This design was run with a modified .lib file in place of the original IHP SG13G2 PDK's. Gate delays, capacitances and power were changed (see the excerpt below), so these are not the results of the original IHP SG13G2. The PDK's .lef, .gds and wire RC files are unchanged.

### src/rtl/picc_tx_arbiter.sv
// Round-robin arbiter sharing one PICC-to-PCD encoder between REQ_COUNT requesters.
// Optional start timeout in WAIT_BUSY is enabled by defining PICC_TX_TIMEOUT_EN.
module picc_tx_arbiter #(
  parameter int unsigned REQ_COUNT     = 4,
  parameter int unsigned GUARD_CYCLES  = 16,
  parameter int unsigned START_TIMEOUT = 64
) (
  input  logic                    clk_in,
  input  logic                    rst_in,
  input  logic [REQ_COUNT-1:0]    req_valid_in,
  input  logic [40*REQ_COUNT-1:0] req_data_in,
  input  logic [3*REQ_COUNT-1:0]  req_bytes_in,
  output logic [REQ_COUNT-1:0]    req_ready_out,
  output logic [REQ_COUNT-1:0]    done_out,
  output logic                    err_out,
  output logic [39:0]             tx_data_out,
  output logic [2:0]              tx_num_bytes_out,
  output logic                    tx_trigger_out,
  input  logic                    tx_busy_in,
  output logic                    arb_busy_out
);

  localparam int unsigned IW   = (REQ_COUNT > 1) ? $clog2(REQ_COUNT) : 1;
  localparam int unsigned CMAX = (GUARD_CYCLES > START_TIMEOUT) ? GUARD_CYCLES : START_TIMEOUT;
  localparam int unsigned CW   = (CMAX > 1) ? $clog2(CMAX + 1) : 1;

  typedef enum logic [1:0] {IDLE, WAIT_BUSY, WAIT_DONE, GUARD} state_t;

  state_t                 state_q, state_d;
  logic [IW-1:0]          ptr_q, ptr_d;
  logic [IW-1:0]          win_q, win_d;
  logic [CW-1:0]          cnt_q, cnt_d;
  logic [39:0]            tx_data_q, tx_data_d;
  logic [2:0]             tx_bytes_q, tx_bytes_d;
  logic [REQ_COUNT-1:0]   ready_q, ready_d;
  logic [REQ_COUNT-1:0]   done_q, done_d;
  logic                   err_q, err_d;
  logic                   trig_q, trig_d;

  logic                   found;
  logic [IW-1:0]          pick;
  logic [IW-1:0]          sel;
  logic [2:0]             pick_bytes;
  logic [39:0]            pick_data;

  always_comb begin
    state_d    = state_q;
    ptr_d      = ptr_q;
    win_d      = win_q;
    cnt_d      = cnt_q;
    tx_data_d  = tx_data_q;
    tx_bytes_d = tx_bytes_q;
    ready_d    = '0;
    done_d     = '0;
    err_d      = 1'b0;
    trig_d     = 1'b0;
    found      = 1'b0;
    pick       = '0;
    sel        = '0;

    for (int unsigned k = 0; k < REQ_COUNT; k++) begin
      sel = IW'((32'(ptr_q) + k) % REQ_COUNT);
      if (!found && req_valid_in[sel]) begin
        found = 1'b1;
        pick  = sel;
      end
    end
    pick_bytes = 3'(req_bytes_in >> (32'(pick) * 3));
    pick_data  = 40'(req_data_in >> (32'(pick) * 40));

    unique case (state_q)
      IDLE: begin
        // The ready cycle blocks a new accept: the granted requester still shows valid at the next edge.
        if (found && (ready_q == '0)) begin
          ready_d[pick] = 1'b1;
          ptr_d         = (32'(pick) == REQ_COUNT - 1) ? '0 : pick + 1'b1;
          if ((pick_bytes == 3'd0) || (pick_bytes > 3'd5)) begin
            err_d = 1'b1;
          end else begin
            trig_d     = 1'b1;
            tx_data_d  = pick_data;
            tx_bytes_d = pick_bytes;
            win_d      = pick;
            cnt_d      = '0;
            state_d    = WAIT_BUSY;
          end
        end
      end
      WAIT_BUSY: begin
        if (tx_busy_in) begin
          state_d = WAIT_DONE;
`ifdef PICC_TX_TIMEOUT_EN
        end else if (cnt_q == CW'(START_TIMEOUT - 1)) begin
          err_d = 1'b1;
          if (GUARD_CYCLES == 0) begin
            state_d = IDLE;
          end else begin
            state_d = GUARD;
            cnt_d   = CW'(GUARD_CYCLES - 1);
          end
        end else begin
          cnt_d = cnt_q + 1'b1;
`endif
        end
      end
      WAIT_DONE: begin
        if (!tx_busy_in) begin
          done_d[win_q] = 1'b1;
          if (GUARD_CYCLES == 0) begin
            state_d = IDLE;
          end else begin
            state_d = GUARD;
            cnt_d   = CW'(GUARD_CYCLES - 1);
          end
        end
      end
      GUARD: begin
        if (cnt_q == '0) state_d = IDLE;
        else             cnt_d   = cnt_q - 1'b1;
      end
      default: state_d = IDLE;
    endcase
  end

  always_ff @(posedge clk_in or posedge rst_in) begin
    if (rst_in) begin
      state_q    <= IDLE;
      ptr_q      <= '0;
      win_q      <= '0;
      cnt_q      <= '0;
      tx_data_q  <= '0;
      tx_bytes_q <= '0;
      ready_q    <= '0;
      done_q     <= '0;
      err_q      <= 1'b0;
      trig_q     <= 1'b0;
    end else begin
      state_q    <= state_d;
      ptr_q      <= ptr_d;
      win_q      <= win_d;
      cnt_q      <= cnt_d;
      tx_data_q  <= tx_data_d;
      tx_bytes_q <= tx_bytes_d;
      ready_q    <= ready_d;
      done_q     <= done_d;
      err_q      <= err_d;
      trig_q     <= trig_d;
    end
  end

  assign req_ready_out    = ready_q;
  assign done_out         = done_q;
  assign err_out          = err_q;
  assign tx_data_out      = tx_data_q;
  assign tx_num_bytes_out = tx_bytes_q;
  assign tx_trigger_out   = trig_q;
  assign arb_busy_out     = (state_q != IDLE);

endmodule

### config.mk
export PLATFORM = ihp-sg13g2
export DESIGN_NAME = picc_tx_arbiter
export DESIGN_NICKNAME = d
export VERILOG_FILES = /design/src/rtl/picc_tx_arbiter.sv
export SDC_FILE = /design/constraint.sdc
export NUM_CORES = 1
export LEC_CHECK = 0
export BUFFER_PORTS_ARGS = -buffer_cell sg13g2_buf_2
export CAP_MARGIN = 15
export CORE_UTILIZATION = 45
export CTS_BUF_LIST = sg13g2_buf_4 sg13g2_buf_8
export DETAILED_ROUTE_END_ITERATION = 7
export GPL_TIMING_DRIVEN = 0
export LIB_FILES = /design/modified/sg13g2_stdcell_typ_1p20V_25C.lib
export PLACE_DENSITY_LB_ADDON = 0.08
export SETUP_SLACK_MARGIN = 0.02
export SYNTH_ARGS = -nofsm -noshare
export SYNTH_HDL_FRONTEND = slang
export SYNTH_SLANG_ARGS = --single-unit
### constraint.sdc
create_clock -name clk_in -period 1.6 [get_ports clk_in]
set_input_delay 0.16 -clock clk_in [delete_from_list [all_inputs] [get_ports clk_in]]
set_output_delay 0.16 -clock clk_in [all_outputs]
set_load 0.05 [all_outputs]
### ihp-sg13g2_excerpts/config.mk
# Some lines of ihp-sg13g2/config.mk
# A value set with ?= is a default, which the design's own settings replace.
export DONT_USE_CELLS += \
sg13g2_lgcp_1 \
sg13g2_sighold \
sg13g2_slgcp_1 \
sg13g2_dfrbp_2
export IO_PLACER_V ?= Metal2
export IO_PLACER_H ?= Metal3
export MIN_ROUTING_LAYER    ?= Metal2
export MAX_ROUTING_LAYER    ?= Metal5
### ihp-sg13g2_excerpts/tech.lef
# Some lines of ihp-sg13g2/lef/sg13g2_tech.lef
LAYER Metal2
  TYPE ROUTING ;
  DIRECTION VERTICAL ;
  PITCH 0.48 ;
  WIDTH 0.20 ;
END Metal2
LAYER Metal3
  TYPE ROUTING ;
  DIRECTION HORIZONTAL ;
  PITCH 0.42 ;
  WIDTH 0.20 ;
END Metal3
LAYER Metal4
  TYPE ROUTING ;
  DIRECTION VERTICAL ;
  PITCH 0.48 ;
  WIDTH 0.20 ;
END Metal4
LAYER Metal5
  TYPE ROUTING ;
  DIRECTION HORIZONTAL ;
  PITCH 0.42 ;
  WIDTH 0.20 ;
END Metal5
# Some lines of ihp-sg13g2/lef/sg13g2_stdcell.lef
SITE CoreSite
  CLASS CORE ;
  SIZE 0.48 BY 3.78 ;
END CoreSite
### ihp-sg13g2_excerpts/setRC.tcl
# Some lines of ihp-sg13g2/setRC.tcl
# kohm/um and pF/um, for estimates until the routed wires are extracted.
set_layer_rc -layer Metal2 -resistance 2.53519E-03 -capacitance 1.69121E-04
set_layer_rc -layer Metal3 -resistance 1.54329E-03 -capacitance 1.82832E-04
set_layer_rc -layer Metal4 -resistance 6.31424E-04 -capacitance 1.66454E-04
set_layer_rc -layer Metal5 -resistance 6.84051E-04 -capacitance 8.57431E-05
set_wire_rc -signal -resistance 2.07259E-03 -capacitance 1.73072E-04
set_wire_rc -clock -resistance 2.48603E-03 -capacitance 1.44812E-04
### ihp-sg13g2_excerpts/modified/cells.lib
/* modified .lib (not the original values) */
/* An excerpt, not the whole library; the values are the modified ones that the flow read. Cells:
   for some kinds of gate, the type with the most total area after synthesis (run 1). Some cells of
   the worst setup path after synthesis (run 1) are included. Some of that path's arcs have their
   delay table, with only the index points near the path's slews and loads. Of an arc's conditions,
   only those that set its delay on the path are kept. The other tables are samples, cut to their
   first index points. Everything else is left out. */
/* /design/modified/sg13g2_stdcell_typ_1p20V_25C.lib (modified) */
library (sg13g2_stdcell_typ_1p20V_25C) {
  delay_model : table_lookup;
  capacitive_load_unit (1,pf);
  leakage_power_unit : "1pW";
  time_unit : "1ns";
  voltage_unit : "1V";
  input_threshold_pct_fall : 50;
  input_threshold_pct_rise : 50;
  nom_voltage : 1.2;
  output_threshold_pct_fall : 50;
  output_threshold_pct_rise : 50;
  slew_lower_threshold_pct_fall : 20;
  slew_lower_threshold_pct_rise : 20;
  slew_upper_threshold_pct_fall : 80;
  slew_upper_threshold_pct_rise : 80;
  power_lut_template (POWER_7x7ds1) {
    variable_1 : input_transition_time;
    variable_2 : total_output_net_capacitance;
  }
  lu_table_template (TIMING_DELAY_7x7ds1) {
    variable_1 : input_net_transition;
    variable_2 : total_output_net_capacitance;
  }
  power_lut_template (passive_POWER_7x1ds1) {
    variable_1 : input_transition_time;
  }
  cell (sg13g2_a22oi_1) {
    area : 10.8486;
    cell_leakage_power : 256.9;
    pin (Y) {
      direction : "output";
      function : "!((A1*A2)+(B1*B2))";
      max_capacitance : 0.3;
      timing () {
        related_pin : "B1";
        timing_sense : negative_unate;
        timing_type : combinational;
        when : "(A1 * !A2)";
        cell_rise (TIMING_DELAY_7x7ds1) {
          index_1 ("0.0186, 0.0966");
          index_2 ("0.001, 0.0234");
          values ( \
            "0.0444695, 0.147642", \
            "0.068323, 0.175677" \
          );
        }
      }
    }
    pin (A1) {
      direction : "input";
      capacitance : 0.00341397;
      rise_capacitance : 0.00338863;
      fall_capacitance : 0.00343932;
    }
    pin (A2) {
      direction : "input";
      capacitance : 0.00340526;
      rise_capacitance : 0.00346177;
      fall_capacitance : 0.00334876;
    }
    pin (B1) {
      direction : "input";
      capacitance : 0.00334166;
      rise_capacitance : 0.00349256;
      fall_capacitance : 0.00319077;
    }
    pin (B2) {
      direction : "input";
      capacitance : 0.00331693;
      rise_capacitance : 0.00338667;
      fall_capacitance : 0.0032472;
    }
  }
  cell (sg13g2_and2_1) {
    area : 9.072;
    cell_leakage_power : 180.269;
    pin (X) {
      direction : "output";
      function : "(A*B)";
      max_capacitance : 0.3;
      timing () {
        related_pin : "A";
        timing_sense : positive_unate;
        timing_type : combinational;
        cell_rise (TIMING_DELAY_7x7ds1) {
          index_1 ("0.0186, 0.0966");
          index_2 ("0.001, 0.0234, 0.039");
          values ( \
            "0.0424304, 0.0864525, 0.114422", \
            "0.0630318, 0.107677, 0.135598" \
          );
        }
      }
    }
    pin (A) {
      direction : "input";
      capacitance : 0.00279682;
      rise_capacitance : 0.00279881;
      fall_capacitance : 0.00279481;
    }
    pin (B) {
      direction : "input";
      capacitance : 0.00278973;
      rise_capacitance : 0.00284845;
      fall_capacitance : 0.00273101;
    }
  }
  cell (sg13g2_buf_1) {
    area : 7.2576;
    cell_leakage_power : 167.682;
    pin (X) {
      direction : "output";
      function : "A";
      max_capacitance : 0.3;
    }
    pin (A) {
      direction : "input";
      capacitance : 0.00190125;
      rise_capacitance : 0.00192589;
      fall_capacitance : 0.0018766;
    }
  }
  cell (sg13g2_buf_2) {
    area : 9.072;
    pin (X) {
      direction : "output";
      function : "A";
      max_capacitance : 0.6;
      timing () {
        related_pin : "A";
        timing_sense : positive_unate;
        timing_type : combinational;
        cell_rise (TIMING_DELAY_7x7ds1) {
          index_1 ("0.0186, 0.0966");
          index_2 ("0.0468, 0.078");
          values ( \
            "0.0769832, 0.10368", \
            "0.100481, 0.127148" \
          );
        }
      }
    }
    pin (A) {
      direction : "input";
      capacitance : 0.00220018;
      rise_capacitance : 0.00223692;
      fall_capacitance : 0.00216344;
    }
  }
  cell (sg13g2_dfrbpq_1) {
    area : 48.9888;
    cell_leakage_power : 1072.08;
    pin (Q) {
      direction : "output";
      function : "IQ";
      max_capacitance : 0.3;
      timing () {
        related_pin : "CLK";
        timing_sense : non_unate;
        timing_type : rising_edge;
        cell_rise (TIMING_DELAY_7x7ds1) {
          index_1 ("0.0186, 0.0966, 0.174");
          index_2 ("0.001, 0.0234, 0.039");
          values ( \
            "0.107855, 0.152874, 0.182762", \
            "0.133779, 0.179194, 0.209162", \
            "0.151491, 0.196822, 0.226783" \
          );
        }
      }
    }
    pin (CLK) {
      direction : "input";
      capacitance : 0.00304665;
      rise_capacitance : 0.00326629;
      fall_capacitance : 0.0027904;
      internal_power () {
        rise_power (passive_POWER_7x1ds1) {
          index_1 ("0.0186, 0.0966");
          values ( \
            "0.0101631, 0.00980766" \
          );
        }
      }
    }
    pin (D) {
      direction : "input";
      capacitance : 0.00156158;
      rise_capacitance : 0.00155048;
      fall_capacitance : 0.00157269;
    }
    pin (RESET_B) {
      direction : "input";
      capacitance : 0.00559533;
      rise_capacitance : 0.00560625;
      fall_capacitance : 0.00558622;
    }
    ff (IQ,IQN) {
      clear : "RESET_B'";
      clocked_on : "CLK";
      next_state : "D";
    }
  }
  cell (sg13g2_inv_1) {
    area : 5.4432;
    cell_leakage_power : 80.0141;
    pin (Y) {
      direction : "output";
      function : "!(A)";
      max_capacitance : 0.3;
      timing () {
        related_pin : "A";
        timing_sense : negative_unate;
        timing_type : combinational;
        cell_rise (TIMING_DELAY_7x7ds1) {
          index_1 ("0.0186, 0.0966, 0.174");
          index_2 ("0.001, 0.0234");
          values ( \
            "0.0158348, 0.0653706", \
            "0.0306717, 0.0980818", \
            "0.0380837, 0.123993" \
          );
        }
      }
    }
    pin (A) {
      direction : "input";
      capacitance : 0.00246601;
      rise_capacitance : 0.00251051;
      fall_capacitance : 0.00242151;
    }
  }
  cell (sg13g2_mux2_1) {
    area : 18.144;
    pin (X) {
      direction : "output";
      function : "(!S*A0)+(S*A1)";
      max_capacitance : 0.3;
      timing () {
        related_pin : "A1";
        timing_sense : positive_unate;
        timing_type : combinational;
        cell_fall (TIMING_DELAY_7x7ds1) {
          index_1 ("0.0186, 0.0966, 0.174");
          index_2 ("0.001, 0.0234");
          values ( \
            "0.0494667, 0.0876017", \
            "0.0656243, 0.104263", \
            "0.0778765, 0.117599" \
          );
        }
      }
    }
    pin (A0) {
      direction : "input";
      capacitance : 0.00228005;
      rise_capacitance : 0.00231487;
      fall_capacitance : 0.00224523;
    }
    pin (A1) {
      direction : "input";
      capacitance : 0.00236538;
      rise_capacitance : 0.00240006;
      fall_capacitance : 0.0023307;
    }
    pin (S) {
      direction : "input";
      capacitance : 0.00414125;
      rise_capacitance : 0.0041792;
      fall_capacitance : 0.0041033;
    }
  }
  cell (sg13g2_mux4_1) {
    area : 38.1024;
    cell_leakage_power : 669.564;
    pin (X) {
      direction : "output";
      function : "(A0*(!S0*!S1))+(A1*(S0*!S1))+(A2*(!S0*S1))+(A3*(S0*S1))";
      max_capacitance : 0.3;
      internal_power () {
        related_pin : "S1";
        rise_power (POWER_7x7ds1) {
          index_1 ("0.0186, 0.0966, 0.174");
          index_2 ("0.001, 0.0234");
          values ( \
            "0.0075852, 0.00789038", \
            "0.00788447, 0.00825412", \
            "0.00816186, 0.00844144" \
          );
        }
      }
    }
    pin (A0) {
      direction : "input";
      capacitance : 0.00228157;
      rise_capacitance : 0.00231722;
      fall_capacitance : 0.00224591;
    }
    pin (A1) {
      direction : "input";
      capacitance : 0.00226299;
      rise_capacitance : 0.00229645;
      fall_capacitance : 0.00222953;
    }
    pin (A2) {
      direction : "input";
      capacitance : 0.00228046;
      rise_capacitance : 0.0023147;
      fall_capacitance : 0.00224623;
    }
    pin (A3) {
      direction : "input";
      capacitance : 0.0023311;
      rise_capacitance : 0.00236438;
      fall_capacitance : 0.00229782;
    }
    pin (S0) {
      direction : "input";
      capacitance : 0.006764;
      rise_capacitance : 0.00806114;
      fall_capacitance : 0.00546686;
    }
    pin (S1) {
      direction : "input";
      capacitance : 0.0041148;
      rise_capacitance : 0.00416011;
      fall_capacitance : 0.0040695;
    }
  }
  cell (sg13g2_nand2_1) {
    area : 7.2576;
    cell_leakage_power : 180.365;
    pin (Y) {
      direction : "output";
      function : "!(A*B)";
      max_capacitance : 0.3;
      timing () {
        related_pin : "A";
        timing_sense : negative_unate;
        timing_type : combinational;
        cell_rise (TIMING_DELAY_7x7ds1) {
          index_1 ("0.0186, 0.0966, 0.174");
          index_2 ("0.001, 0.0234, 0.039");
          values ( \
            "0.0170385, 0.0651452, 0.097572", \
            "0.0327792, 0.0971347, 0.130718", \
            "0.0406345, 0.122481, 0.160076" \
          );
        }
      }
    }
    pin (A) {
      direction : "input";
      capacitance : 0.00317452;
      rise_capacitance : 0.0032204;
      fall_capacitance : 0.00312864;
    }
    pin (B) {
      direction : "input";
      capacitance : 0.00327593;
      rise_capacitance : 0.00340563;
      fall_capacitance : 0.00314622;
    }
  }
  cell (sg13g2_nor2_1) {
    area : 7.2576;
    cell_leakage_power : 132.678;
    pin (Y) {
      direction : "output";
      function : "!(A+B)";
      max_capacitance : 0.3;
    }
    pin (A) {
      direction : "input";
      capacitance : 0.00310149;
      rise_capacitance : 0.00307242;
      fall_capacitance : 0.00313056;
    }
    pin (B) {
      direction : "input";
      capacitance : 0.00297744;
      rise_capacitance : 0.00305263;
      fall_capacitance : 0.00290225;
    }
  }
  cell (sg13g2_nor2b_2) {
    area : 12.7008;
    pin (Y) {
      direction : "output";
      function : "!(A+!B_N)";
      max_capacitance : 0.6;
      timing () {
        related_pin : "B_N";
        timing_sense : positive_unate;
        timing_type : combinational;
        cell_fall (TIMING_DELAY_7x7ds1) {
          index_1 ("0.0186, 0.0966, 0.174");
          index_2 ("0.001, 0.0468");
          values ( \
            "0.0497352, 0.0921417", \
            "0.0758564, 0.119008", \
            "0.0933522, 0.137495" \
          );
        }
      }
    }
    pin (A) {
      direction : "input";
      capacitance : 0.00578508;
      rise_capacitance : 0.00594454;
      fall_capacitance : 0.00562564;
    }
    pin (B_N) {
      direction : "input";
      capacitance : 0.00273408;
      rise_capacitance : 0.00277952;
      fall_capacitance : 0.00268864;
    }
  }
  cell (sg13g2_o21ai_1) {
    area : 9.072;
    cell_leakage_power : 286.206;
    pin (Y) {
      direction : "output";
      function : "!((A1+A2)*B1)";
      max_capacitance : 0.3;
      timing () {
        related_pin : "A1";
        timing_sense : negative_unate;
        timing_type : combinational;
        cell_rise (TIMING_DELAY_7x7ds1) {
          index_1 ("0.0186, 0.0966");
          index_2 ("0.001, 0.0234, 0.039");
          values ( \
            "0.0327523, 0.109577, 0.162182", \
            "0.0467207, 0.125456, 0.178199" \
          );
        }
      }
      internal_power () {
        related_pin : "B1";
        rise_power (POWER_7x7ds1) {
          index_1 ("0.0186, 0.0966, 0.174");
          index_2 ("0.001, 0.0234, 0.039");
          values ( \
            "0.00172614, 0.00224959, 0.00224182", \
            "0.00156982, 0.00200902, 0.00204874", \
            "0.00172095, 0.00186158, 0.00200056" \
          );
        }
      }
    }
    pin (A1) {
      direction : "input";
      capacitance : 0.00357384;
      rise_capacitance : 0.00367203;
      fall_capacitance : 0.00347566;
    }
    pin (A2) {
      direction : "input";
      capacitance : 0.00354104;
      rise_capacitance : 0.00373919;
      fall_capacitance : 0.00334288;
    }
    pin (B1) {
      direction : "input";
      capacitance : 0.00340221;
      rise_capacitance : 0.0034976;
      fall_capacitance : 0.00330682;
    }
  }
  cell (sg13g2_or2_1) {
    area : 9.072;
    pin (X) {
      direction : "output";
      function : "(A+B)";
      max_capacitance : 0.3;
      timing () {
        related_pin : "B";
        timing_sense : positive_unate;
        timing_type : combinational;
        cell_fall (TIMING_DELAY_7x7ds1) {
          index_1 ("0.0186, 0.0966");
          index_2 ("0.001, 0.0234");
          values ( \
            "0.0576309, 0.101033", \
            "0.0790446, 0.123026" \
          );
        }
      }
    }
    pin (A) {
      direction : "input";
      capacitance : 0.00202437;
      rise_capacitance : 0.00201663;
      fall_capacitance : 0.00203212;
    }
    pin (B) {
      direction : "input";
      capacitance : 0.00188364;
      rise_capacitance : 0.00192615;
      fall_capacitance : 0.00184112;
    }
  }
  cell (sg13g2_or3_1) {
    area : 12.7008;
    cell_leakage_power : 195.077;
    pin (X) {
      direction : "output";
      function : "(A+B+C)";
      max_capacitance : 0.3;
    }
    pin (A) {
      direction : "input";
      capacitance : 0.00212727;
      rise_capacitance : 0.00213594;
      fall_capacitance : 0.0021186;
    }
    pin (B) {
      direction : "input";
      capacitance : 0.00207266;
      rise_capacitance : 0.00210279;
      fall_capacitance : 0.00204252;
    }
    pin (C) {
      direction : "input";
      capacitance : 0.00197053;
      rise_capacitance : 0.0020495;
      fall_capacitance : 0.00189156;
    }
  }
  cell (sg13g2_xor2_1) {
    area : 14.5152;
    cell_leakage_power : 214.388;
    pin (X) {
      direction : "output";
      function : "(A^B)";
      max_capacitance : 0.3;
      timing () {
        related_pin : "A";
        timing_sense : non_unate;
        timing_type : combinational;
        cell_rise (TIMING_DELAY_7x7ds1) {
          index_1 ("0.0186, 0.0966");
          index_2 ("0.001, 0.0234");
          values ( \
            "0.0411083, 0.133467", \
            "0.0611377, 0.156637" \
          );
        }
      }
    }
    pin (A) {
      direction : "input";
      capacitance : 0.00568782;
      rise_capacitance : 0.00575551;
      fall_capacitance : 0.00562011;
    }
    pin (B) {
      direction : "input";
      capacitance : 0.00508425;
      rise_capacitance : 0.0051646;
      fall_capacitance : 0.00500391;
    }
  }
}
# results with the modified .lib
## The excerpt's cells in the synthesized netlist (run 1)

Cells by type:

| cell type | count | total area (um^2) |
|---|---|---|
| dfrbpq_1 | 66 | 3233.3 |
| mux4_1 | 43 | 1638.4 |
| mux2_1 | 44 | 798.3 |
| o21ai_1 | 14 | 127.0 |
| nor2_1 | 16 | 116.1 |
| buf_1 | 15 | 108.9 |
| inv_1 | 15 | 81.6 |
| a22oi_1 | 6 | 65.1 |
| nand2_1 | 8 | 58.1 |
| buf_2 | 5 | 45.4 |
| and2_1 | 4 | 36.3 |
| xor2_1 | 1 | 14.5 |
| nor2b_2 | 1 | 12.7 |
| or3_1 | 1 | 12.7 |
| or2_1 | 1 | 9.1 |
| other types (15) | 45 | 508.0 |
| all cells | 285 | 6865.5 |

## Slew, load and delay along the worst setup path after synthesis (run 1)

No wires, ideal clock.

| launch | value |
|---|---|
| path kind | input -> register |
| arrival at the input port | 0.1600 ns |

Arcs:

| cell type | arc | transitions | input transition (ns) | load capacitance (pF) | arc delay (ns) |
|---|---|---|---|---|---|
| nor2b_2 | B_N to Y | fall to fall | 0.0000 | 0.0076 | 0.0496 |
| or2_1 | B to X | fall to fall | 0.0208 | 0.0032 | 0.0625 |
| a22oi_1 | B1 to Y | fall to rise | 0.0191 | 0.0019 | 0.0489 |
| buf_1 | A to X | rise to rise | 0.0444 | 0.0225 | 0.0756 |
| buf_2 | A to X | rise to rise | 0.0612 | 0.0561 | 0.0977 |
| buf_1 | A to X | rise to rise | 0.0750 | 0.0806 | 0.1826 |
| mux4_1 | S0 to X | rise to fall | 0.2041 | 0.0023 | 0.1386 |
| mux2_1 | A1 to X | fall to fall | 0.0199 | 0.0016 | 0.0507 |

| at the end point | value |
|---|---|
| arrival time | 0.8662 ns |
| required time | 1.5195 ns |
| slack | 0.6533 ns |

# results with the modified .lib
==> results.md, run 1 <==
- Xor/xnor cell area share of the yosys netlist: 0.211%
- Max-fanout violation count: 1
- Die Span Y: 159 um
- CP dominant cell by count: buf_1
- Area occupied by registers: 3230 um2
- Crit path arrival time: 1470 ps
- Max-Cap Viols: 0
- Setup_tns: 0 ps
- Synth top area cells: dfrbpq_1 47%, mux4_1 24%, mux2_1 12%
- Metal2 wire length: 9740 um
- Int Power: 0.00578 W
- Data required time of the worst path: 1700 ps
- Switching power: 0.00251 W
- RSZ-0062 raised after global routing: false
- Largest family of logic cells by synthesized area: multiplexers
- Crit end category: flop
- Worst setup SP type: flop
- Setup Fix Bufs, Post-CTS: 0
- Final Util: 65.8%
- Crit Path Class: flop to flop
- Outcome: finished with violations
- Seq/Total Area, Yosys: 47.1%
- Antenna violations before repair: 0
- Area occupied by multi-input gates: 3330 um2
- Power per Cell Area: 847 nW/um2
- Routed vias: 3304
- Synth Register Bits: 66
- Most common cell after layout, fill and taps aside: buf_2
- TritonCTS clock tree: done
- Routed Wire Length: 18200 um
- Slew @ Worst Pin: 214 ps
- Antenna-violating nets left: 0
- Critical path fanouts, max: 8
- Worst hold slack: 163 ps
- Fin. max-slew vios: 0
- Initial DRC count: 218
- Number of nets in the layout: 744
- Global-route wire length before repair: 27400 um
- Clock power frac: 20.1%
- Clk Latency, worst-skew pair: 180 ps
- Syn Nets: 464
- Pleak: 546 nW
- Mean Syn Cell Area: 24.1 um2
- Yosys top cell by area: dfrbpq_1
- Reg power frac: 37.4%
- Failing checks: max-fanout violations
- CP max stage cell: buf_1
- Congestion Overflow GR: 0
- I/O pin cnt: 233
- Largest net degree at the start of global routing: 17
- Final hold violation count: 0
- Fillcell total: 714
- Placed cell count: 546
- Share of the clock period used by the worst path: 85.8%
- Peak supply drop: 12.0 mV
- Clock slew at reported path FFs: 20 ps
- Setup violators final: 0
- Vias in the first global route: 3701
- Final Skew: 1.87 ps
- Share of layout cells above drive strength 1: 47.8%
- DIE WIDTH: 159 um
- Root buf cell: buf_4
- YS warnings: 1
- Tot GR Track Use: 9.79%
- Mux contribution to synthesized area: 35.5%
- Row cnt: 32
- Fmax: 0.728 GHz
- Ant diodes: 0
- Via density: 5.73
- DRT Pass-1 Iters: 4
- H-tree depth: 4
- Simple-gate share of the synthesized area: 7.85%
- Slew margin rel.: 91.5%
- Initial core utilization: 46.2%
- Pre-CTS setup slack: 108 ps
- Crit path cell chain: inv_1 -> a22oi_1 -> a21oi_2 -> buf_2 -> buf_1 -> mux4_1 -> and2_1 -> nor3_2 -> buf_4 -> buf_1 -> buf_8 -> buf_1 -> mux2_1
- GPL Wtd Cong: 0.598
- Die area: 25100 um2
- Post-CTS sizing: 0
- DP HPWL: 15400 um
- Metal3 wire length: 8170 um
- Inserted Clock Buffers: 17
- Synth Cell Area: 6870 um2
- Final setup margin: 227 ps
- Metal4 routed WL: 280 um
- Cts hold-fix bufs: 0
- Sw Share: 30.3%
- Top FF cell, synth: dfrbpq_1
- Non-Filler Instances: 577
- Most frequent cells in the layout: 236 x buf_2, 66 x dfrbpq_1, 45 x buf_1, 44 x mux2_1, 43 x mux4_1
- IO buf count: 231
- CTS max path bufs: 2
- # Taps: 0
- WL/cell: 31.5 um
- Placeable Area: 14900 um2
- Logic pwr share: 42.4%
- # DRC: 0
- Sink Count: 66
- Area Overhead vs Synth: 42.4%
- Syn Inst Count: 285
- Yosys top cell area share: 47.1%
- Netlist cell types: 30
- Post-layout minimum cycle time: 1370 ps
- Compound-Gate Fraction of Synth Area: 4.94%
- CP max stage delay: 130 ps
- Worst hold path class: input pin to flop
-- synthesized netlist by cell type (2+ instances only) --
| cell | n |
|---|---|
| a21o_1 | 2 |
| a21oi_1 | 7 |
| a221oi_1 | 3 |
| a22oi_1 | 6 |
| and2_1 | 4 |
| buf_1 | 15 |
| buf_2 | 5 |
| buf_4 | 3 |
| dfrbpq_1 | 66 |
| inv_1 | 15 |
| mux2_1 | 44 |
| mux4_1 | 43 |
| nand2_1 | 8 |
| nand2b_1 | 4 |
| nand3_1 | 6 |
| nor2_1 | 16 |
| nor2b_1 | 3 |
| nor3_1 | 6 |
| nor3_2 | 2 |
| nor4_1 | 4 |
| o21ai_1 | 14 |
-- worst paths after layout --
check / from / to / slack, ps / cells after the start
min in group asynchronous: rst_in / win_q[1] / 180 / 3
min: req_data_in[154] / tx_data_out[34] / 160 / 3
max reg2reg: ptr_q[0] / tx_data_out[17] / 230 / 13
max: ptr_q[0] / tx_data_out[17] / 230 / 13
max in group asynchronous: rst_in / tx_data_out[39] / 970 / 6
min reg2reg: cnt_q[6] / cnt_q[6] / 190 / 2
-- cells by family after synthesis --
family,count (synthesis)
AO/OA/AOI/OAI,33
multiplexers,87
XOR/XNOR,1
flip-flops,66
buffers and inverters,39
AND/OR/NAND/NOR,59
-- through the flow --
stage                     area, um2  power (W)
after floorplan                6870    0.00562
after CTS                      9770    0.00833
after global routing           9770    0.00866
after detailed placement       9180    0.00664
final                          9770    0.00828
after global placement         8960    0.00652
-- sequential cells by signal, summed over array words and instances (netlist names) --
signal            count
done_out              4
tx_trigger_out        1
tx_data_out          40
tx_num_bytes_out      3
cnt_q                 7
req_ready_out         4
win_q                 2
err_out               1
ptr_q                 2
state_q               2
-- critical path, delay by kind of cell, from the launching register on --
family | cells | cell delay, ps
buffers and inverters | 7 | 640
flip-flops | 1 | 120
AO/OA/AOI/OAI | 2 | 150
multiplexers | 2 | 220
AND/OR/NAND/NOR | 2 | 160
-- power groups by stage --
stage / sequential (W) / clock (W) / combinational, W
final: 0.00310 / 0.00167 / 0.00352
after global placement: 0.00311 / 0 / 0.00342
after detailed placement: 0.00310 / 0 / 0.00354
after global routing: 0.00316 / 0.00177 / 0.00373
after CTS: 0.00311 / 0.00169 / 0.00353
after floorplan: 0.00395 / 0 / 0.00167
-- final cells by class --
| cell class | count | share of cell area (%) |
|---|---|---|
| inverter | 15 | 0.835 |
| clock buffer | 31 | 6.09 |
| sequential | 66 | 33.1 |
| timing repair buffer | 261 | 23.7 |
| buffer | 24 | 2.26 |
| multi-input combinational | 180 | 34.1 |
-- per-layer routing --
metal	vias to the layer above	track usage (%)	part of all wire [%]
Metal1	1762	-	-
Metal2	1488	24.3	54
Metal3	54	15.6	45
Metal4	0	0.267	1.5
Metal5	-	0	0
(Power assumes the default switching activity.)
==> run 2: changes to the inputs <==
--- a/config.mk
+++ b/config.mk
@@ -14,4 +14,5 @@
 export LIB_FILES = /design/modified/sg13g2_stdcell_typ_1p20V_25C.lib
 export PLACE_DENSITY_LB_ADDON = 0.08
+export RECOVER_POWER = 100
 export SETUP_SLACK_MARGIN = 0.02
 export SYNTH_ARGS = -nofsm -noshare
==> constraint.sdc (replaced) <==
create_clock -name clk_in -period 1.6 [get_ports clk_in]
set_input_delay 0.32 -clock clk_in [delete_from_list [all_inputs] [get_ports clk_in]]
set_output_delay 0.32 -clock clk_in [all_outputs]
set_load 0.05 [all_outputs]
# results with the modified .lib
==> run 2 against run 1 <==
The flow still finishes with violations (max-fanout violations). Power is 1.8% lower. First-iteration DRC count rose by 9.6%. Hold slack improved by 23 ps. Fmax down 6.4%. Setup slack worse by 94 ps. Sequential cell count unchanged. Sequential power about the same. Combinational power decreased by 4%. Utilization down 0.79 points. Via count grew 0.70%. Cell count did not move. Die area did not move. Critical path type is now input pin to flop. Largest cell class unchanged.
==> results.md, run 2 (synthesis gave the netlist of run 1 again) <==
- Row cnt: 32 (unchanged)
- Max-Cap Viols: 0 (unchanged)
- Setup Fix Bufs, Post-CTS: 0 (unchanged)
- Power per Cell Area: 843 nW/um2 (-0.56%)
- Setup violators final: 0 (unchanged)
- Vias in the first global route: 3701 (unchanged)
- Final Skew: 1.60 ps (-0.263 ps)
- Max reg flops: 40 (unchanged)
- Clock slew at reported path FFs: 20 ps (about the same)
- Congestion Overflow GR: 0 (unchanged)
- Sink Count: 66 (unchanged)
- Largest net degree at the start of global routing: 17 (unchanged)
- Initial core utilization: 46.2% (unchanged)
- Pleak: 544 nW (-0.36%)
- Crit Path Class: input pin to flop
- Data required time of the worst path: 1700 ps (about the same)
- Worst hold path class: flop to flop
- Metal2 wire length: 9690 um (-0.47%)
- DP HPWL: 15400 um (unchanged)
- Routed vias: 3327 (+0.70%)
- Global-route wire length before repair: 27400 um (unchanged)
- CTS max path bufs: 2 (unchanged)
- Root buf cell: buf_4
- Max-fanout violation count: 1 (unchanged)
- Tot GR Track Use: 9.79% (unchanged)
- Clk Latency, worst-skew pair: 180 ps (about the same)
- Peak supply drop: 11.7 mV (-2.2%)
- Inserted Clock Buffers: 17 (unchanged)
- Ant diodes: 0 (unchanged)
- Cts hold-fix bufs: 0 (unchanged)
- TritonCTS clock tree: done
- IO buf count: 231 (unchanged)
- Die Span Y: 159 um (unchanged)
- Placeable Area: 14900 um2 (unchanged)
- Critical path fanouts, max: 8 (unchanged)
- Crit path arrival time: 1570 ps (+100 ps)
- Setup_tns: 0 ps (unchanged)
- Most common cell after layout, fill and taps aside: buf_2
- I/O pin cnt: 233 (unchanged)
- Number of nets in the layout: 744 (unchanged)
- DIE WIDTH: 159 um (unchanged)
- Post-layout minimum cycle time: 1470 ps (+93.8 ps)
- Fmax: 0.682 GHz (-6.4%)
- Worst setup SP type: input pin
- Crit end category: flop
- Failing checks: max-fanout violations
- Share of layout cells above drive strength 1: 37.3% (-11 points)
- H-tree depth: 4 (unchanged)
- Post-CTS sizing: 0 (unchanged)
- Die area: 25100 um2 (unchanged)
- Initial DRC count: 239 (+9.6%)
- RSZ-0062 raised after global routing: false
- Antenna violations before repair: 0 (unchanged)
- Share of the clock period used by the worst path: 91.7% (+5.9 points)
- # DRC: 0 (unchanged)
- # Taps: 0 (unchanged)
- Slew @ Worst Pin: 218 ps (+3.91 ps)
- Metal4 routed WL: 271 um (-3.2%)
- DRT Pass-1 Iters: 4 (unchanged)
- Metal3 wire length: 8250 um (+0.97%)
- GPL Wtd Cong: 0.598 (unchanged)
- Fin. max-slew vios: 0 (unchanged)
- Slew margin rel.: 91.3% (-0.16 points)
- Via density: 5.77 (+0.70%)
- HP Start: cnt_q[6]
- Worst reg2reg startpoint: ptr_q[0]
- Final Util: 65.0% (-0.79 points)
- Routed Wire Length: 18200 um (+0.13%)
- Area Overhead vs Synth: 40.6%
- CP startpoint: req_valid_in[1]
- WL/cell: 31.6 um (+0.13%)
- Final hold violation count: 0 (unchanged)
- Outcome: finished with violations
- Most frequent cells in the layout: 177 x buf_2, 105 x buf_1, 66 x dfrbpq_1, 44 x mux2_1, 43 x mux4_1
- Antenna-violating nets left: 0 (unchanged)
## run 2: final timing paths
check,end,slack (ps),cells past startpoint
worst max-delay path,tx_data_out[20],130,14
worst min-delay path,cnt_q[6],190,2
worst max register to register,tx_data_out[20],230,13
worst min register to register,cnt_q[6],190,2
max in group asynchronous,tx_data_out[39],810,6
min in group asynchronous,win_q[1],340,3
## run 2: metrics by stage
step / hold WS, ps / power, W / cells / setup WS [ps] / area, um2
global placement: 179 / 0.00652 / 516 / -133 / 8960
floorplan: 171 / 0.00562 / 285 / 216 / 6870
global route: 196 / 0.00851 / 577 / 30.9 / 9660
finish: 185 / 0.00814 / 577 / 133 / 9660
CTS: 185 / 0.00833 / 577 / 133 / 9770
detailed placement: 181 / 0.00664 / 546 / -51.6 / 9180
## run 2: report_power, final
group          switching [W]  total, W  internal (W)
clock network       0.000482   0.00167       0.00119
registers           0.000193   0.00310       0.00290
logic                0.00183   0.00337       0.00154
total                0.00251   0.00814       0.00563
## run 2: critical path, cell delays in order
cell,delay [ps]
buf_1,60
nor2_1,80
nor2_1,40
a21oi_2,80
buf_2,70
buf_1,130
mux4_1,120
and2_1,70
nor3_2,90
buf_4,80
buf_1,130
buf_8,70
buf_1,110
mux2_1,100
## run 2: final cells by class
type                       count  area [um2]
buffer                        24         207
inverter                      15        81.6
timing repair buffer         261        2210
multi-input combinational    180        3330
clock buffer                  31         595
fill                         738        5210
sequential                    66        3230
## run 2: per-layer routing
layer / vias up / global-route usage [%] / share of wire, %
Metal5: - / 0 / 0
Metal4: 0 / 0.267 / 1.5
Metal3: 40 / 15.6 / 45
Metal2: 1526 / 24.3 / 53
Metal1: 1761 / - / -
==> run 3: changes to the inputs <==
BUFFER_PORTS_ARGS = default   (was -buffer_cell sg13g2_buf_2)
DONT_BUFFER_PORTS = 1   (was default)
# results with the modified .lib
==> run 3 against run 2 <==
The flow still finishes with violations (max-fanout violations). Clock power about the same. Clock-buffer cell count unchanged. Clock skew up 2.7 ps. Power down 5.4%. First-iteration DRC count down 49%. Wire length down 16%. Via count down 25%. Register-to-register slack worse by 70 ps. Fmax up 1.9%. Global-route usage down 1.6 points. Die area unchanged. Utilization down 14 points.
==> results.md, run 3 (synthesis gave the netlist of run 1 again) <==
- Fmax: 0.695 GHz (+1.9%)
- # DRC: 0 (unchanged)
- Vias in the first global route: 2884 (-22%)
- Via density: 7.20 (+25%)
- HP Start: cnt_q[6]
- Max-Cap Viols: 0 (unchanged)
- Most frequent cells in the layout: 66 x dfrbpq_1, 51 x buf_1, 44 x mux2_1, 43 x mux4_1, 17 x buf_8
- Global-route wire length before repair: 22700 um (-17%)
- WL/cell: 44.3 um (+40%)
- Ant diodes: 0 (unchanged)
- Final Skew: 4.31 ps (+2.71 ps)
- Final setup margin: 161 ps (+27.7 ps)
- Worst hold path class: flop to flop
- DP HPWL: 13000 um (-16%)
- Failing checks: max-fanout violations
- Congestion Overflow GR: 0 (unchanged)
- Inserted Clock Buffers: 17 (unchanged)
- Most common cell after layout, fill and taps aside: dfrbpq_1
- DRT Pass-1 Iters: 4 (unchanged)
- GPL Wtd Cong: 0.617 (+3.2%)
- Clk Latency, worst-skew pair: 180 ps (about the same)
- R2R Setup Slk: 160 ps (-70 ps)
- Post-CTS sizing: 0 (unchanged)
- Tot GR Track Use: 8.24% (-1.6 points)
- Pleak: 668 nW (+23%)
- IO buf count: 0 (-100%)
- Die Span Y: 159 um (unchanged)
- Area occupied by multi-input gates: 3320 um2 (-0.11%)
- Slew margin rel.: 91.7% (+0.38 points)
- Worst setup SP type: input pin
- Die area: 25100 um2 (unchanged)
- Setup Fix Bufs, Post-CTS: 0 (unchanged)
- Outcome: finished with violations
- Hold EP: cnt_q[6]
- Final hold violation count: 0 (unchanged)
- Metal3 wire length: 7550 um (-8.5%)
- Largest net degree at the start of global routing: 17 (unchanged)
- Metal2 wire length: 7550 um (-22%)
- Metal4 routed WL: 249 um (-8.1%)
- Area occupied by registers: 3230 um2 (unchanged)
- Row cnt: 32 (unchanged)
- CTS max path bufs: 2 (unchanged)
- Pre-CTS setup slack: -35.8 ps (+15.8 ps)
- I/O pin cnt: 233 (unchanged)
- Routed vias: 2491 (-25%)
- # Taps: 0 (unchanged)
- Post-route total power: 0.00769 W (-5.4%)
- Placeable Area: 14900 um2 (unchanged)
- Root buf cell: buf_4
- Clock slew at reported path FFs: 20 ps (about the same)
- TritonCTS clock tree: done
- Antenna-violating nets left: 0 (unchanged)
- Crit end category: flop
- Sink Count: 66 (unchanged)
- RSZ-0062 raised after global routing: false
- Initial DRC count: 121 (-49%)
- Share of the clock period used by the worst path: 89.9% (-1.7 points)
- Area post-placement: 7080 um2 (-23%)
- R2R depth: 13 (unchanged)
- Crit path arrival time: 1520 ps (-50 ps)
- Fillcell total: 792 (+7.3%)
- Area Overhead vs Synth: 11.4%
- Worst reg2reg startpoint: ptr_q[0]
- Critical path fanouts, max: 8 (unchanged)
- Slew @ Worst Pin: 209 ps (-9.56 ps)
- H-tree depth: 4 (unchanged)
- Max reg flops: 40 (unchanged)
- Setup violators final: 0 (unchanged)
- Peak supply drop: 11.1 mV (-5.6%)
- Data required time of the worst path: 1680 ps (-20 ps)
- Post-layout minimum cycle time: 1440 ps (-27.7 ps)
- Initial core utilization: 46.2% (unchanged)
- Fin. max-slew vios: 0 (unchanged)
- Number of nets in the layout: 513 (-31%)
- Hold Path Depth: 2 (unchanged)
- Worst reg2reg endpoint: cnt_q[1]
- Routed Wire Length: 15300 um (-16%)
- Power per Cell Area: 1010 nW/um2 (+19%)
- Max-fanout violation count: 1 (unchanged)
- Post-route cell area: 7650 um2 (-21%)
- Cts hold-fix bufs: 0 (unchanged)
- Share of layout cells above drive strength 1: 11.0% (-26 points)
- Crit Path Class: input pin to flop
- Antenna violations before repair: 0 (unchanged)
- DIE WIDTH: 159 um (unchanged)
## run 3: how the worst max path moves through the flow
| stage | startpoint | end | cells after the start |
|---|---|---|---|
| after floorplan | rst_in | cnt_q[0] | 1 |
| after global placement | rst_in | tx_data_out[33] | 1 |
| after detailed placement | req_valid_in[3] | tx_data_out[18] | 13 |
| after CTS | ptr_q[0] | tx_data_out[18] | 13 |
| after global routing | ptr_q[0] | cnt_q[1] | 13 |
| final | req_valid_in[3] | cnt_q[1] | 13 |
## run 3: metrics by stage
stage	utilization [%]	TNS, ps	std cells	hold WS (ps)
floorplan	-	0	285	171
global placement	46.2	-7410	285	180
detailed placement	47.7	-162	315	184
CTS	51.7	0	346	188
global route	51.5	0	346	198
finish	51.5	0	346	187
## run 3: report_power, final
group,internal (W),switching [W]
Sequential,0.00291,0.00117
Clock,0.00119,0.000486
Combinational,0.00123,0.000708
## run 3: final cells by class
type                    count  share of cell area (%)
inverters                  15                    1.07
flip-flops and latches     66                    42.3
clock buffers              31                    7.78
plain buffers              24                    2.61
repair buffers             30                    2.85
multi-input cells         180                    43.4
## run 3: worst max-delay path, cell delays in order
cell,delay [ps]
nor2_1,70
nor2_1,40
a21oi_2,80
buf_2,70
buf_1,130
mux4_1,120
nor3_1,180
nor3_2,90
buf_1,70
buf_1,110
buf_8,70
buf_1,100
a221oi_1,80
## run 3: metal layers
| layer | track usage, % | part of all wire [%] | vias to the layer above |
|---|---|---|---|
| Metal1 | - | - | 1302 |
| Metal2 | 19.0 | 49 | 1142 |
| Metal3 | 14.4 | 49 | 47 |
| Metal4 | 0.0535 | 1.6 | 0 |
| Metal5 | 0 | 0 | - |
